**src/rtl/multicycle_ctrl.sv**
```systemverilog
// Multicycle RV32I control FSM: sequences the shared ALU, unified memory and register file,
// with a watchdog that abandons memory waits that exceed MEM_WAIT_MAX cycles.
module multicycle_ctrl #(
    parameter int unsigned MEM_WAIT_MAX = 255
) (
    input  logic       clk,
    input  logic       rst_n,
    input  logic [6:0] op,
    input  logic [2:0] funct3,
    input  logic       funct7_5,
    input  logic       zero,
    input  logic       mem_ready,
    output logic       PCWrite,
    output logic       AdrSrc,
    output logic       MemWrite,
    output logic       IRWrite,
    output logic [1:0] ResultSrc,
    output logic [1:0] ALUSrcA,
    output logic [1:0] ALUSrcB,
    output logic [3:0] ALUControl,
    output logic [1:0] ImmSrc,
    output logic       RegWrite,
    output logic       instr_done,
    output logic       illegal_op,
    output logic       mem_timeout
);

    localparam int unsigned CntW = (MEM_WAIT_MAX < 2) ? 1 : $clog2(MEM_WAIT_MAX + 1);
    localparam logic [CntW-1:0] WaitMax = CntW'(MEM_WAIT_MAX);
    localparam logic WdogOn = (MEM_WAIT_MAX != 0);

    localparam logic [6:0] OpLoad   = 7'b0000011;
    localparam logic [6:0] OpStore  = 7'b0100011;
    localparam logic [6:0] OpReg    = 7'b0110011;
    localparam logic [6:0] OpImm    = 7'b0010011;
    localparam logic [6:0] OpBranch = 7'b1100011;
    localparam logic [6:0] OpJal    = 7'b1101111;

    localparam logic [3:0] StFetch    = 4'd0;
    localparam logic [3:0] StDecode   = 4'd1;
    localparam logic [3:0] StMemAdr   = 4'd2;
    localparam logic [3:0] StMemRead  = 4'd3;
    localparam logic [3:0] StMemWb    = 4'd4;
    localparam logic [3:0] StMemWrite = 4'd5;
    localparam logic [3:0] StExecR    = 4'd6;
    localparam logic [3:0] StExecI    = 4'd7;
    localparam logic [3:0] StAluWb    = 4'd8;
    localparam logic [3:0] StBranch   = 4'd9;
    localparam logic [3:0] StJal      = 4'd10;

    localparam logic [3:0] AluAdd = 4'b0000;
    localparam logic [3:0] AluSub = 4'b0001;
    localparam logic [3:0] AluAnd = 4'b0010;
    localparam logic [3:0] AluOr  = 4'b0011;
    localparam logic [3:0] AluXor = 4'b0100;
    localparam logic [3:0] AluSlt = 4'b0101;
    localparam logic [3:0] AluSll = 4'b0110;
    localparam logic [3:0] AluSrl = 4'b0111;
    localparam logic [3:0] AluSra = 4'b1000;

    logic [3:0]      r_state;
    logic [3:0]      w_state_next;
    logic [CntW-1:0] r_wait_cnt;
    logic [CntW-1:0] w_wait_cnt_next;
    logic            w_wait_state;
    logic            w_timeout;
    logic            w_branch_ok;
    logic [3:0]      w_alu_func;

    assign w_wait_state = (r_state == StFetch) || (r_state == StMemRead) ||
                          (r_state == StMemWrite);
    // A ready memory in the expiry cycle completes normally instead of timing out.
    assign w_timeout    = WdogOn && w_wait_state && !mem_ready && (r_wait_cnt == WaitMax);
    assign w_branch_ok  = (funct3 == 3'b000) || (funct3 == 3'b001);

    always_comb begin
        w_alu_func = AluAdd;
        unique case (funct3)
            3'b000:  w_alu_func = (funct7_5 && (r_state == StExecR)) ? AluSub : AluAdd;
            3'b001:  w_alu_func = AluSll;
            3'b010:  w_alu_func = AluSlt;
            3'b100:  w_alu_func = AluXor;
            3'b101:  w_alu_func = funct7_5 ? AluSra : AluSrl;
            3'b110:  w_alu_func = AluOr;
            3'b111:  w_alu_func = AluAnd;
            default: w_alu_func = AluAdd;
        endcase
    end

    always_comb begin
        w_state_next = r_state;
        case (r_state)
            StFetch:    if (mem_ready) w_state_next = StDecode;
            StDecode: begin
                case (op)
                    OpLoad, OpStore: w_state_next = StMemAdr;
                    OpReg:           w_state_next = StExecR;
                    OpImm:           w_state_next = StExecI;
                    OpBranch:        w_state_next = w_branch_ok ? StBranch : StFetch;
                    OpJal:           w_state_next = StJal;
                    default:         w_state_next = StFetch;
                endcase
            end
            StMemAdr:   w_state_next = (op == OpStore) ? StMemWrite : StMemRead;
            StMemRead:  if (mem_ready) w_state_next = StMemWb;
            StMemWb:    w_state_next = StFetch;
            StMemWrite: if (mem_ready) w_state_next = StFetch;
            StExecR:    w_state_next = StAluWb;
            StExecI:    w_state_next = StAluWb;
            StAluWb:    w_state_next = StFetch;
            StBranch:   w_state_next = StFetch;
            StJal:      w_state_next = StAluWb;
            default:    w_state_next = StFetch;
        endcase
        if (w_timeout) w_state_next = StFetch;
    end

    // Only a wait that keeps the FSM in place advances the counter; any exit clears it.
    assign w_wait_cnt_next = (w_wait_state && !mem_ready && !w_timeout) ?
                             r_wait_cnt + CntW'(1) : '0;

    always_ff @(posedge clk) begin
        if (!rst_n) begin
            r_state    <= StFetch;
            r_wait_cnt <= '0;
        end else begin
            r_state    <= w_state_next;
            r_wait_cnt <= w_wait_cnt_next;
        end
    end

    always_comb begin
        PCWrite     = 1'b0;
        AdrSrc      = 1'b0;
        MemWrite    = 1'b0;
        IRWrite     = 1'b0;
        ResultSrc   = 2'b00;
        ALUSrcA     = 2'b00;
        ALUSrcB     = 2'b00;
        ALUControl  = AluAdd;
        ImmSrc      = 2'b00;
        RegWrite    = 1'b0;
        instr_done  = 1'b0;
        illegal_op  = 1'b0;
        mem_timeout = w_timeout;
        case (r_state)
            StFetch: begin
                ALUSrcB   = 2'b10;
                ResultSrc = 2'b10;
                IRWrite   = mem_ready;
                PCWrite   = mem_ready;
            end
            StDecode: begin
                ALUSrcA = 2'b01;
                ALUSrcB = 2'b01;
                ImmSrc  = 2'b10;
                case (op)
                    OpLoad, OpStore, OpReg, OpImm, OpJal: illegal_op = 1'b0;
                    OpBranch: illegal_op = !w_branch_ok;
                    default:  illegal_op = 1'b1;
                endcase
            end
            StMemAdr: begin
                ALUSrcA = 2'b10;
                ALUSrcB = 2'b01;
                ImmSrc  = (op == OpStore) ? 2'b01 : 2'b00;
            end
            StMemRead:  AdrSrc = 1'b1;
            StMemWb: begin
                ResultSrc  = 2'b01;
                RegWrite   = 1'b1;
                instr_done = 1'b1;
            end
            StMemWrite: begin
                AdrSrc     = 1'b1;
                MemWrite   = !w_timeout;
                instr_done = mem_ready;
            end
            StExecR: begin
                ALUSrcA    = 2'b10;
                ALUControl = w_alu_func;
            end
            StExecI: begin
                ALUSrcA    = 2'b10;
                ALUSrcB    = 2'b01;
                ALUControl = w_alu_func;
            end
            StAluWb: begin
                RegWrite   = 1'b1;
                instr_done = 1'b1;
            end
            StBranch: begin
                ALUSrcA    = 2'b10;
                ALUControl = AluSub;
                PCWrite    = funct3[0] ? !zero : zero;
                instr_done = 1'b1;
            end
            StJal: begin
                ALUSrcA = 2'b01;
                ALUSrcB = 2'b10;
                ImmSrc  = 2'b11;
                PCWrite = 1'b1;
            end
            default: ;
        endcase
        if (!rst_n) begin
            PCWrite     = 1'b0;
            AdrSrc      = 1'b0;
            MemWrite    = 1'b0;
            IRWrite     = 1'b0;
            ResultSrc   = 2'b00;
            ALUSrcA     = 2'b00;
            ALUSrcB     = 2'b00;
            ALUControl  = AluAdd;
            ImmSrc      = 2'b00;
            RegWrite    = 1'b0;
            instr_done  = 1'b0;
            illegal_op  = 1'b0;
            mem_timeout = 1'b0;
        end
    end

endmodule

```
**config.mk**
```make
export PLATFORM = asap7
export DESIGN_NAME = multicycle_ctrl
export DESIGN_NICKNAME = d
export VERILOG_FILES = /design/src/rtl/multicycle_ctrl.sv
export SDC_FILE = /design/constraint.sdc
export NUM_CORES = 1
export LEC_CHECK = 0
export BUFFER_PORTS_ARGS = -buffer_cell BUFx4_ASAP7_75t_R
export CAP_MARGIN = 20
export CORE_ASPECT_RATIO = 0.9
export CORE_MARGIN = 0.75
export CORE_UTILIZATION = 30
export CORNER = BC
export DETAILED_ROUTE_END_ITERATION = 10
export HOLD_SLACK_MARGIN = 6.0
export SYNTH_ARGS = -nofsm -noshare
export SYNTH_HDL_FRONTEND = slang
export SYNTH_SLANG_ARGS = --single-unit
export TNS_END_PERCENT = 100
```
**constraint.sdc**
```tcl
# times in ps, capacitances in fF
create_clock -name clk -period 240 [get_ports clk]
set_input_delay 12 -clock clk [delete_from_list [all_inputs] [get_ports clk]]
set_output_delay 12 -clock clk [all_outputs]
set_load 10 [all_outputs]
```
==> impl_metrics.py, run 1 <==
metrics = {
    "status": {
        "status": "complete, no violations",
    },
    "global_route": {
        "grt_start_max_net_pins": 15,
        "first_global_vias": 1346,
        "grt_pass1_wl_um": 585,
        "grt.busiest_layer": "M2",
        "grt_util_m4_pct": 3.14,
        "m2_usage_pct": 13.3,
        "grt_usage_pct": 6.11,
        "grt_use_m3_pct": 11.6,
        "grt.overflow.total": 0,
    },
    "sta": {
        "fin_skew_ps": 1.87,
        "slew_headroom_pct": 88.9,
        "rsz0062_at_grt": "no",
        "max_freq_ghz": 4.35,
        "drv_slew": 0,
        "final-hold-violation-count": 0,
        "finalSetupViolCount": 0,
        "min_period_ps": 230,
        "worst-slew-pin-transition_ps": 35.4,
        "fin_crit_sh_pct": 95.7,
        "fin_tns_setup_ps": 0,
    },
    "detailed_routing": {
        "ant_nets": 0,
        "dr.first_iter.drc_count": 14,
        "wl_m4_um": 37,
        "drc": 0,
        "drt-total-wl_um": 343,
        "vias": 1345,
        "wl_per_cell_um": 1.56,
        "wirelength_m2_um": 132,
        "wl_m3_um": 164,
        "viasPerCell": 6.11,
        "drt_pass1_iterations": 4,
    },
    "finish": {
        "utilization_pct": 41.6,
        "multiInputGateArea_um2": 10.5,
        "nFillCells": 271,
        "nNetsFinal": 189,
        "drive_gt1_share_pct": 48.8,
        "area_growth_pct": 32.7,
        "ff_latch_area_um2": 3.54,
        "num_antenna_cells": 0,
    },
    "synthesis": {
        "ys_seq_area_share_pct": 22.9,
        "synthDistinctLibCells": 31,
        "async_reset_ff_share_pct": 0,
        "ys_top_cells_by_area": "DFFHQNx1, AND3x1, AO21x1",
        "synthFlopType": "DFFHQNx1",
        "yosysWarnings": 1,
        "syn-cell-area_um2": 15.3,
        "synth_top_cell_by_area": "DFFHQNx1",
        "syn_inst": 135,
        "synthesis.nets": 150,
        "ys_seq_elements": 12,
        "synth.avg_cell_area_um2": 0.113,
        "synth_top_cell_area_share_pct": 22.9,
    },
    "floorplan": {
        "die_w_um": 9.02,
        "dieHeight_um": 8.26,
        "die-area_um2": 74.5,
        "start_util_pct": 31.4,
        "pin_count": 35,
        "rows": 24,
        "coreArea_um2": 48.6,
    },
    "power": {
        "powerDensity_nw_per_um2": 11200,
        "irDropWorstVdd_mv": 1.66,
        "power_leakage_nw": 14.2,
    },
    "worst_setup_path": {
        "critPathMaxFanout": 4,
        "critPathLaunchType": "flop",
        "critical_path.endpoint_type": "primary output",
        "critPathKind": "reg2out",
        "cp_data_arrival_time_ps": 218,
        "cp.required_ps": 228,
    },
    "flow_run": {
        "maxCapViolCount": 0,
    },
    "clock_network": {
        "cts-root-buf": "BUFx2",
        "clk_latency_ps": 29,
        "cts.htree.levels": 1,
        "cts_made_buffers": 3,
        "cts_tree": "done",
        "cts.sinks": 12,
        "clk_pin_slew_ps": 14,
        "cts_buffer_depth": 2,
    },
    "hold_path": {
        "hold_path.class": "in2reg",
    },
    "placed_design": {
        "hpwl_um": 275,
        "port_buffers": 34,
        "place.gp.congestion": 0.495,
    },
}
cell families after synthesis:
| kind of cell | share of synthesized area, % |
|---|---|
| buffers and inverters | 8.51 |
| and+or+nand+nor | 43.4 |
| xor gates and xnor gates | 3.15 |
| AOI/OAI and AO/OA | 22.0 |
| DFF | 22.9 |
power by group:
part / leakage [nW] / internal, mW / switching (mW)
logic: 12.0 / 0.0467 / 0.0562
registers: 2.10 / 0.0797 / 0.00461
clock network: 0.130 / 0.0169 / 0.0225
total: 14.2 / 0.143 / 0.0833
worst max-delay path, stage by stage, from the launching register on:
cell	delay [ps]
DFFHQNx1	46
OR4x1	37
OR4x1	36
NOR2x1	17
AOI21x1	11
AND3x1	16
BUFx4	25
layout by cell type, fill, tap and decap left out, drive strengths merged:
cell type	n
AND2	14
AO22	1
NOR3	1
OA21	6
AOI21	2
INV	14
AOI211	1
OA211	5
AND3	22
XNOR2	1
AND5	2
NAND2	8
OR3	3
OR4	4
NOR2	4
OAI21	1
AND4	8
OR2	2
AO32	1
XOR2	2
AO21	14
DFFHQN	12
BUF	43
AO221	1
per-stage QoR:
| stage | std cells | worst slack [ps] | power, mW | hold slack, ps | area, um^2 |
|---|---|---|---|---|---|
| final | 220 | 10.3 | 0.227 | 12.4 | 20.2 |
| after global routing | 220 | 1.80 | 0.235 | 10.9 | 20.2 |
| after CTS | 216 | 1.14 | 0.226 | 9.75 | 19.8 |
| after detailed placement | 212 | 32.3 | 0.187 | 42.6 | 19.5 |
| after global placement | 212 | 33.7 | 0.187 | 42.7 | 19.5 |
| after floorplan | 135 | 44.2 | 0.166 | 21.4 | 15.3 |
what timing repair did:
item	CTS	global route
gates resized for setup	0	3
endpoints found under the setup margin	1	1
hold endpoints to repair	0	0
pin swaps	0	3
hold buffers	0	0
setup buffers	1	4
metal layers:
| layer | share of wire, % | vias to the layer above |
|---|---|---|
| M7 | 0 | - |
| M6 | 0 | 0 |
| M5 | 2.6 | 0 |
| M4 | 11 | 14 |
| M3 | 48 | 72 |
| M2 | 38 | 701 |
| M1 | - | 558 |
cell type report:
cell class,count,area share (%)
Inverter,14,3.10
Multi-Input combinational cell,103,51.7
Sequential cell,12,17.5
Tap cell,48,6.92
Clock buffer,3,1.08
Timing Repair Buffer,40,19.7
cell usage after synthesis (all sizes together), types with 3 or more instances:
cell type	count
AND2	14
AND3	22
NAND2	8
OA21	6
DFFHQN	12
OR3	3
OR4	4
NOR2	4
OA211	5
AO21	14
AND4	8
BUF	6
INV	14
final timing paths:
check / from / end / depth (start not counted) / slack, ps
min: mem_ready / r_state[0]$_SDFFE_PP0P_ / 2 / 12
max reg2reg: r_state[0]$_SDFFE_PP0P_ / r_wait_cnt[6]$_SDFF_PN0_ / 5 / 48
max: r_wait_cnt[1]$_SDFF_PN0_ / MemWrite / 6 / 10
min reg2reg: r_wait_cnt[6]$_SDFF_PN0_ / r_wait_cnt[6]$_SDFF_PN0_ / 2 / 47
registers in the layout, summed over array words and instances (netlist names):
| signal | cells |
|---|---|
| r_wait_cnt | 8 |
| r_state | 4 |
Note: power is estimated with default switching activity, not from simulation.
==> run 2, diff against run 1 <==
--- a/config.mk
+++ b/config.mk
@@ -11,6 +11,7 @@
 export CORE_MARGIN = 0.75
 export CORE_UTILIZATION = 30
 export CORNER = BC
+export CTS_CLUSTER_SIZE = 14
 export DETAILED_ROUTE_END_ITERATION = 10
 export HOLD_SLACK_MARGIN = 6.0
 export SYNTH_ARGS = -nofsm -noshare
==> constraint.sdc (replaced) <==
# times in ps, capacitances in fF
create_clock -name clk -period 240 [get_ports clk]
set_input_delay 24 -clock clk [delete_from_list [all_inputs] [get_ports clk]]
set_output_delay 24 -clock clk [all_outputs]
set_load 10 [all_outputs]
==> run 2 against run 1 <==
Sequential share of layout area shrank 0.79 points. Clock-buffer cell count grew 1. Sequential power shrank 3.0%. Register-to-register slack lost 14 ps. Wire length grew 4.1%. Via count grew 3.8%. Critical path type unchanged.
==> impl_metrics.py, run 2 (synthesis gave the netlist of run 1 again) <==
metrics = {
    "finish": {
        "final_cells": 229,
        "mostFrequentLayoutCells": "BUFx4, AND3x1, BUFx3",
        "reg_top3": "r_wait_cnt: 8 flops, r_state: 4 flops",
        "area_growth_pct": 37.9,
        "num_antenna_cells": 0,
        "drive_gt1_share_pct": 50.3,
        "final_common_cell": "BUFx4",
        "finalInstanceArea_um2": 21.0,
        "regMostFlops": "r_wait_cnt",
        "nNetsFinal": 197,
        "largest_reg_flops": 8,
    },
    "floorplan": {
        "rows": 24,
        "start_util_pct": 31.4,
        "coreArea_um2": 48.6,
        "die_w_um": 9.02,
        "die-area_um2": 74.5,
        "pin_count": 35,
        "dieHeight_um": 8.26,
    },
    "placed_design": {
        "placedInstanceArea_um2": 19.8,
        "port_buffers": 34,
        "hpwl_um": 284,
        "dp.cells": 215,
        "place.gp.congestion": 0.507,
    },
    "global_route": {
        "grt_usage_pct": 6.17,
        "first_global_vias": 1379,
        "grt.busiest_layer": "M2",
        "grt_start_max_net_pins": 15,
        "grt_use_m3_pct": 12.0,
        "grt.overflow.total": 0,
        "grt_util_m4_pct": 3.36,
        "m2_usage_pct": 13.3,
        "grt_pass1_wl_um": 591,
    },
    "worst_setup_path": {
        "cp.required_ps": 216,
        "critPathKind": "reg2out",
        "critical_path.endpoint_type": "primary output",
        "critPathLaunchType": "flop",
        "critPathMaxFanout": 5,
        "cp_data_arrival_time_ps": 207,
    },
    "clock_network": {
        "cts-root-buf": "BUFx2",
        "clk_latency_ps": 30,
        "cts.sinks": 12,
        "cts_made_buffers": 3,
        "cts_buffer_depth": 2,
        "clk_pin_slew_ps": 17,
        "cts.htree.levels": 1,
        "cts_hold_buffers": 0,
        "cts_tree": "done",
    },
    "sta": {
        "fin_tns_setup_ps": 0,
        "drv_slew": 0,
        "max_freq_ghz": 4.33,
        "min_period_ps": 231,
        "rsz0062_at_grt": "no",
        "finalSetupViolCount": 0,
        "worst-slew-pin-transition_ps": 36.7,
        "hold_slack_ps": 19.7,
        "fin_crit_sh_pct": 96.2,
        "fin_skew_ps": 1.69,
        "slew_headroom_pct": 88.5,
        "final-hold-violation-count": 0,
    },
    "detailed_routing": {
        "wl_per_cell_um": 1.56,
        "dr.first_iter.drc_count": 19,
        "vias": 1396,
        "viasPerCell": 6.10,
        "drt_pass1_iterations": 3,
        "ant_nets": 0,
        "drc": 0,
        "drt-total-wl_um": 357,
    },
    "status": {
        "status": "complete, no violations",
    },
    "power": {
        "totalPowerFinal_uw": 248,
        "powerDensity_nw_per_um2": 11800,
        "irDropWorstVdd_mv": 2.39,
        "power_leakage_nw": 15.1,
    },
    "hold_path": {
        "hold_path.class": "in2reg",
    },
    "flow_run": {
        "maxCapViolCount": 0,
    },
}
-- run 2: changes by cell type in the layout (fill, tap and decap cells not counted) --
| cell | previous run | this run |
|---|---|---|
| BUFx4f | 0 | 1 |
| DFFHQNx2 | 3 | 1 |
| BUFx3 | 6 | 14 |
| DFFHQNx1 | 9 | 11 |
-- run 2: repair_timing --
action	4_1_cts	5_1_grt
cloned	0	0
pin swaps	2	2
setup endpoints to repair	2	1
gates resized for setup	1	0
setup buffers	5	5
-- run 2: power by group --
group | switching, mW | internal [mW]
clock | 0.0261 | 0.0268
sequential | 0.00261 | 0.0792
combinational | 0.0603 | 0.0530
total | 0.0890 | 0.159
-- run 2: area by class of cell --
| cell class | instances | area, um^2 |
|---|---|---|
| Timing Repair Buffer | 48 | 4.69 |
| Sequential cell | 12 | 3.51 |
| Inverter | 14 | 0.627 |
| Multi-Input combinational cell | 103 | 10.5 |
| Tap cell | 48 | 1.40 |
| Fill cell | 263 | 27.6 |
| Clock buffer | 4 | 0.335 |
-- run 2: layer usage --
layer / wire (um) / vias to the layer above
M1: - / 575
M2: 146 / 753
M3: 172 / 56
M4: 31 / 12
M5: 7 / 0
M6: 0 / 0
M7: 0 / -
-- run 2: path summary, 6_finish.rpt --
path | depth (start not counted) | startpoint | to | slack [ps]
hold reg to reg | 2 | r_wait_cnt[6]$_SDFF_PN0_ | r_wait_cnt[6]$_SDFF_PN0_ | 46
setup reg to reg | 7 | r_state[2]$_SDFFE_PP0P_ | r_wait_cnt[2]$_SDFF_PN0_ | 34
hold / removal | 2 | mem_ready | r_state[0]$_SDFFE_PP0P_ | 20
setup / recovery | 6 | r_state[2]$_SDFFE_PP0P_ | MemWrite | 9
-- run 2: through the flow --
stage | util (%) | worst slack, ps
2_1_floorplan | - | 32.2
3_3_place_gp | 40.7 | 24.2
3_5_place_dp | 40.7 | 22.3
4_1_cts | 42.3 | 1.90
5_1_grt | 43.2 | 3.92
6_report | 43.2 | 9.22
-- run 2: worst max-delay path, stage by stage, from the launching register on --
cell	delay (ps)
DFFHQNx2	51
AND2x4	20
AND3x4	21
AO21x2	22
AOI21x1	13
AND3x1	20
BUFx4	25
==> run 3, diff against run 2 <==
--- a/config.mk
+++ b/config.mk
@@ -14,6 +14,7 @@
 export CTS_CLUSTER_SIZE = 14
 export DETAILED_ROUTE_END_ITERATION = 10
 export HOLD_SLACK_MARGIN = 6.0
+export REMOVE_ABC_BUFFERS = 1
 export SYNTH_ARGS = -nofsm -noshare
 export SYNTH_HDL_FRONTEND = slang
 export SYNTH_SLANG_ARGS = --single-unit
==> run 3 against run 2 <==
Worst setup slack worse by 3.1 ps. Hold slack better by 1.1 ps. Critical path depth up 1. Die area unchanged. Critical path type unchanged.
==> impl_metrics.py, run 3 (synthesis gave the netlist of run 1 again) <==
metrics = {
    "status": {
        "status": "complete, no violations",
    },
    "finish": {
        "regMostFlops": "r_wait_cnt",
        "nNetsFinal": 196,
        "finalInstanceArea_um2": 21.0,
        "reg_top3": "r_wait_cnt: 8 flops, r_state: 4 flops",
        "drive_gt1_share_pct": 50.0,
        "mostFrequentLayoutCells": "BUFx4, AND3x1, INVx1, AO21x1, BUFx3",
        "num_antenna_cells": 0,
        "largest_reg_flops": 8,
        "final_common_cell": "BUFx4",
        "area_growth_pct": 37.4,
    },
    "floorplan": {
        "start_util_pct": 31.4,
        "dieHeight_um": 8.26,
        "coreArea_um2": 48.6,
        "pin_count": 35,
        "rows": 24,
        "die-area_um2": 74.5,
        "die_w_um": 9.02,
    },
    "worst_setup_path": {
        "critPathLaunchType": "flop",
        "critical_path.endpoint_type": "primary output",
        "cp-startpoint": "r_state[2]$_SDFFE_PP0P_",
        "path_cells": "BUFx3 > BUFx3 > AND2x2 > AO22x1 > AND2x2 > AO21x1 > BUFx4",
        "reg2reg_from": "r_state[2]$_SDFFE_PP0P_",
        "worstSetupEndpoint": "ALUSrcA[1]",
        "r2r_slack_ps": 53,
        "critPathMaxFanout": 5,
        "cp_data_arrival_time_ps": 210,
        "slowest_delay_ps": 52,
        "cp_slowest_cell": "DFFHQNx2",
        "r2r_end": "r_state[0]$_SDFFE_PP0P_",
        "rr_worst_depth": 6,
        "cp.required_ps": 216,
        "critPathKind": "reg2out",
    },
    "power": {
        "powerDensity_nw_per_um2": 11700,
        "totalPowerFinal_uw": 246,
        "irDropWorstVdd_mv": 1.71,
        "power_leakage_nw": 15.0,
    },
    "detailed_routing": {
        "viasPerCell": 6.36,
        "wirelength_m2_um": 142,
        "wl_m4_um": 28,
        "drt-total-wl_um": 349,
        "ant_nets": 0,
        "drt_pass1_iterations": 2,
        "wl_m3_um": 163,
        "wl_per_cell_um": 1.53,
        "vias": 1450,
        "drc": 0,
        "dr.first_iter.drc_count": 24,
    },
    "sta": {
        "finalSetupViolCount": 0,
        "slew_headroom_pct": 88.7,
        "worst-slew-pin-transition_ps": 36.3,
        "fin_ws_ps": 6.12,
        "fin_skew_ps": 1.64,
        "drv_slew": 0,
        "max_freq_ghz": 4.28,
        "hold_slack_ps": 20.8,
        "min_period_ps": 234,
        "rsz0062_at_grt": "no",
        "fin_crit_sh_pct": 97.4,
        "final-hold-violation-count": 0,
        "fin_tns_setup_ps": 0,
    },
    "clock_network": {
        "cts_tree": "done",
        "cts_made_buffers": 3,
        "cts-root-buf": "BUFx2",
        "cts.sinks": 12,
        "clk_pin_slew_ps": 17,
        "cts_buffer_depth": 2,
        "clk_latency_ps": 30,
        "cts.htree.levels": 1,
    },
    "placed_design": {
        "place_ws_ps": 21.7,
        "place.gp.congestion": 0.496,
        "hpwl_um": 279,
        "placedInstanceArea_um2": 19.8,
        "port_buffers": 34,
    },
    "global_route": {
        "grt_pass1_wl_um": 567,
        "grt.overflow.total": 0,
        "grt_usage_pct": 5.83,
        "grt_start_max_net_pins": 15,
        "first_global_vias": 1342,
    },
    "flow_run": {
        "maxCapViolCount": 0,
    },
    "hold_path": {
        "hold_path.class": "in2reg",
        "whs_path_depth": 2,
    },
}
[run 3: changes by cell type in the layout (fill, tap and decap cells not counted), sizes merged]
cell,before,now
BUF,52,51
[run 3: critical path: cells and delay by family (launching register included)]
family	cells	cell delay [ps]
AO/OA/AOI/OAI	2	35
buffers and inverters	3	57
flip-flops	1	52
AND/OR/NAND/NOR	2	33
[run 3: area by class of cell]
cell class                      instances  area (um^2)
Sequential cell                        12         3.51
Tap cell                               48         1.40
Timing Repair Buffer                   47         4.62
Fill cell                             248         27.7
Clock buffer                            4        0.335
Multi-Input combinational cell        103         10.5
Inverter                               14        0.627
[run 3: worst min path at each step]
stage | startpoint | to | slack (ps)
3_5_place_dp | r_wait_cnt[6]$_SDFF_PN0_ | r_wait_cnt[6]$_SDFF_PN0_ | 46
4_1_cts | mem_ready | r_state[0]$_SDFFE_PP0P_ | 21
6_report | mem_ready | r_state[0]$_SDFFE_PP0P_ | 21
2_1_floorplan | rst_n | r_state[2]$_SDFFE_PP0P_ | 33
5_1_grt | mem_ready | r_state[0]$_SDFFE_PP0P_ | 19
3_3_place_gp | r_wait_cnt[3]$_SDFF_PN0_ | r_wait_cnt[3]$_SDFF_PN0_ | 46
[run 3: through the flow]
step                      std cells  utilization, %
after global placement          215            40.7
after floorplan                 129               -
after global routing            228            43.1
after CTS                       224            42.3
after detailed placement        215            40.7
final                           228            43.1
[run 3: layer usage]
metal | vias up | share of wire (%) | global-route usage, %
M1 | 573 | - | -
M2 | 783 | 41 | 12.8
M3 | 71 | 47 | 11.0
M4 | 23 | 8.0 | 2.74
M5 | 0 | 4.3 | 1.82
M6 | 0 | 0 | 0
M7 | - | 0 | 0
[run 3: repair_timing]
| item | in CTS | in global routing |
|---|---|---|
| endpoints found under the setup margin | 2 | 1 |
| hold endpoints to repair | 0 | 0 |
| pin swaps | 2 | 2 |
| resized for setup | 1 | 1 |
| setup buffers | 5 | 4 |
| hold buffers | 0 | 0 |
[run 3: report_power, final]
group | internal, mW | switching, mW
registers | 0.0792 | 0.00318
logic | 0.0517 | 0.0593
clock network | 0.0268 | 0.0254
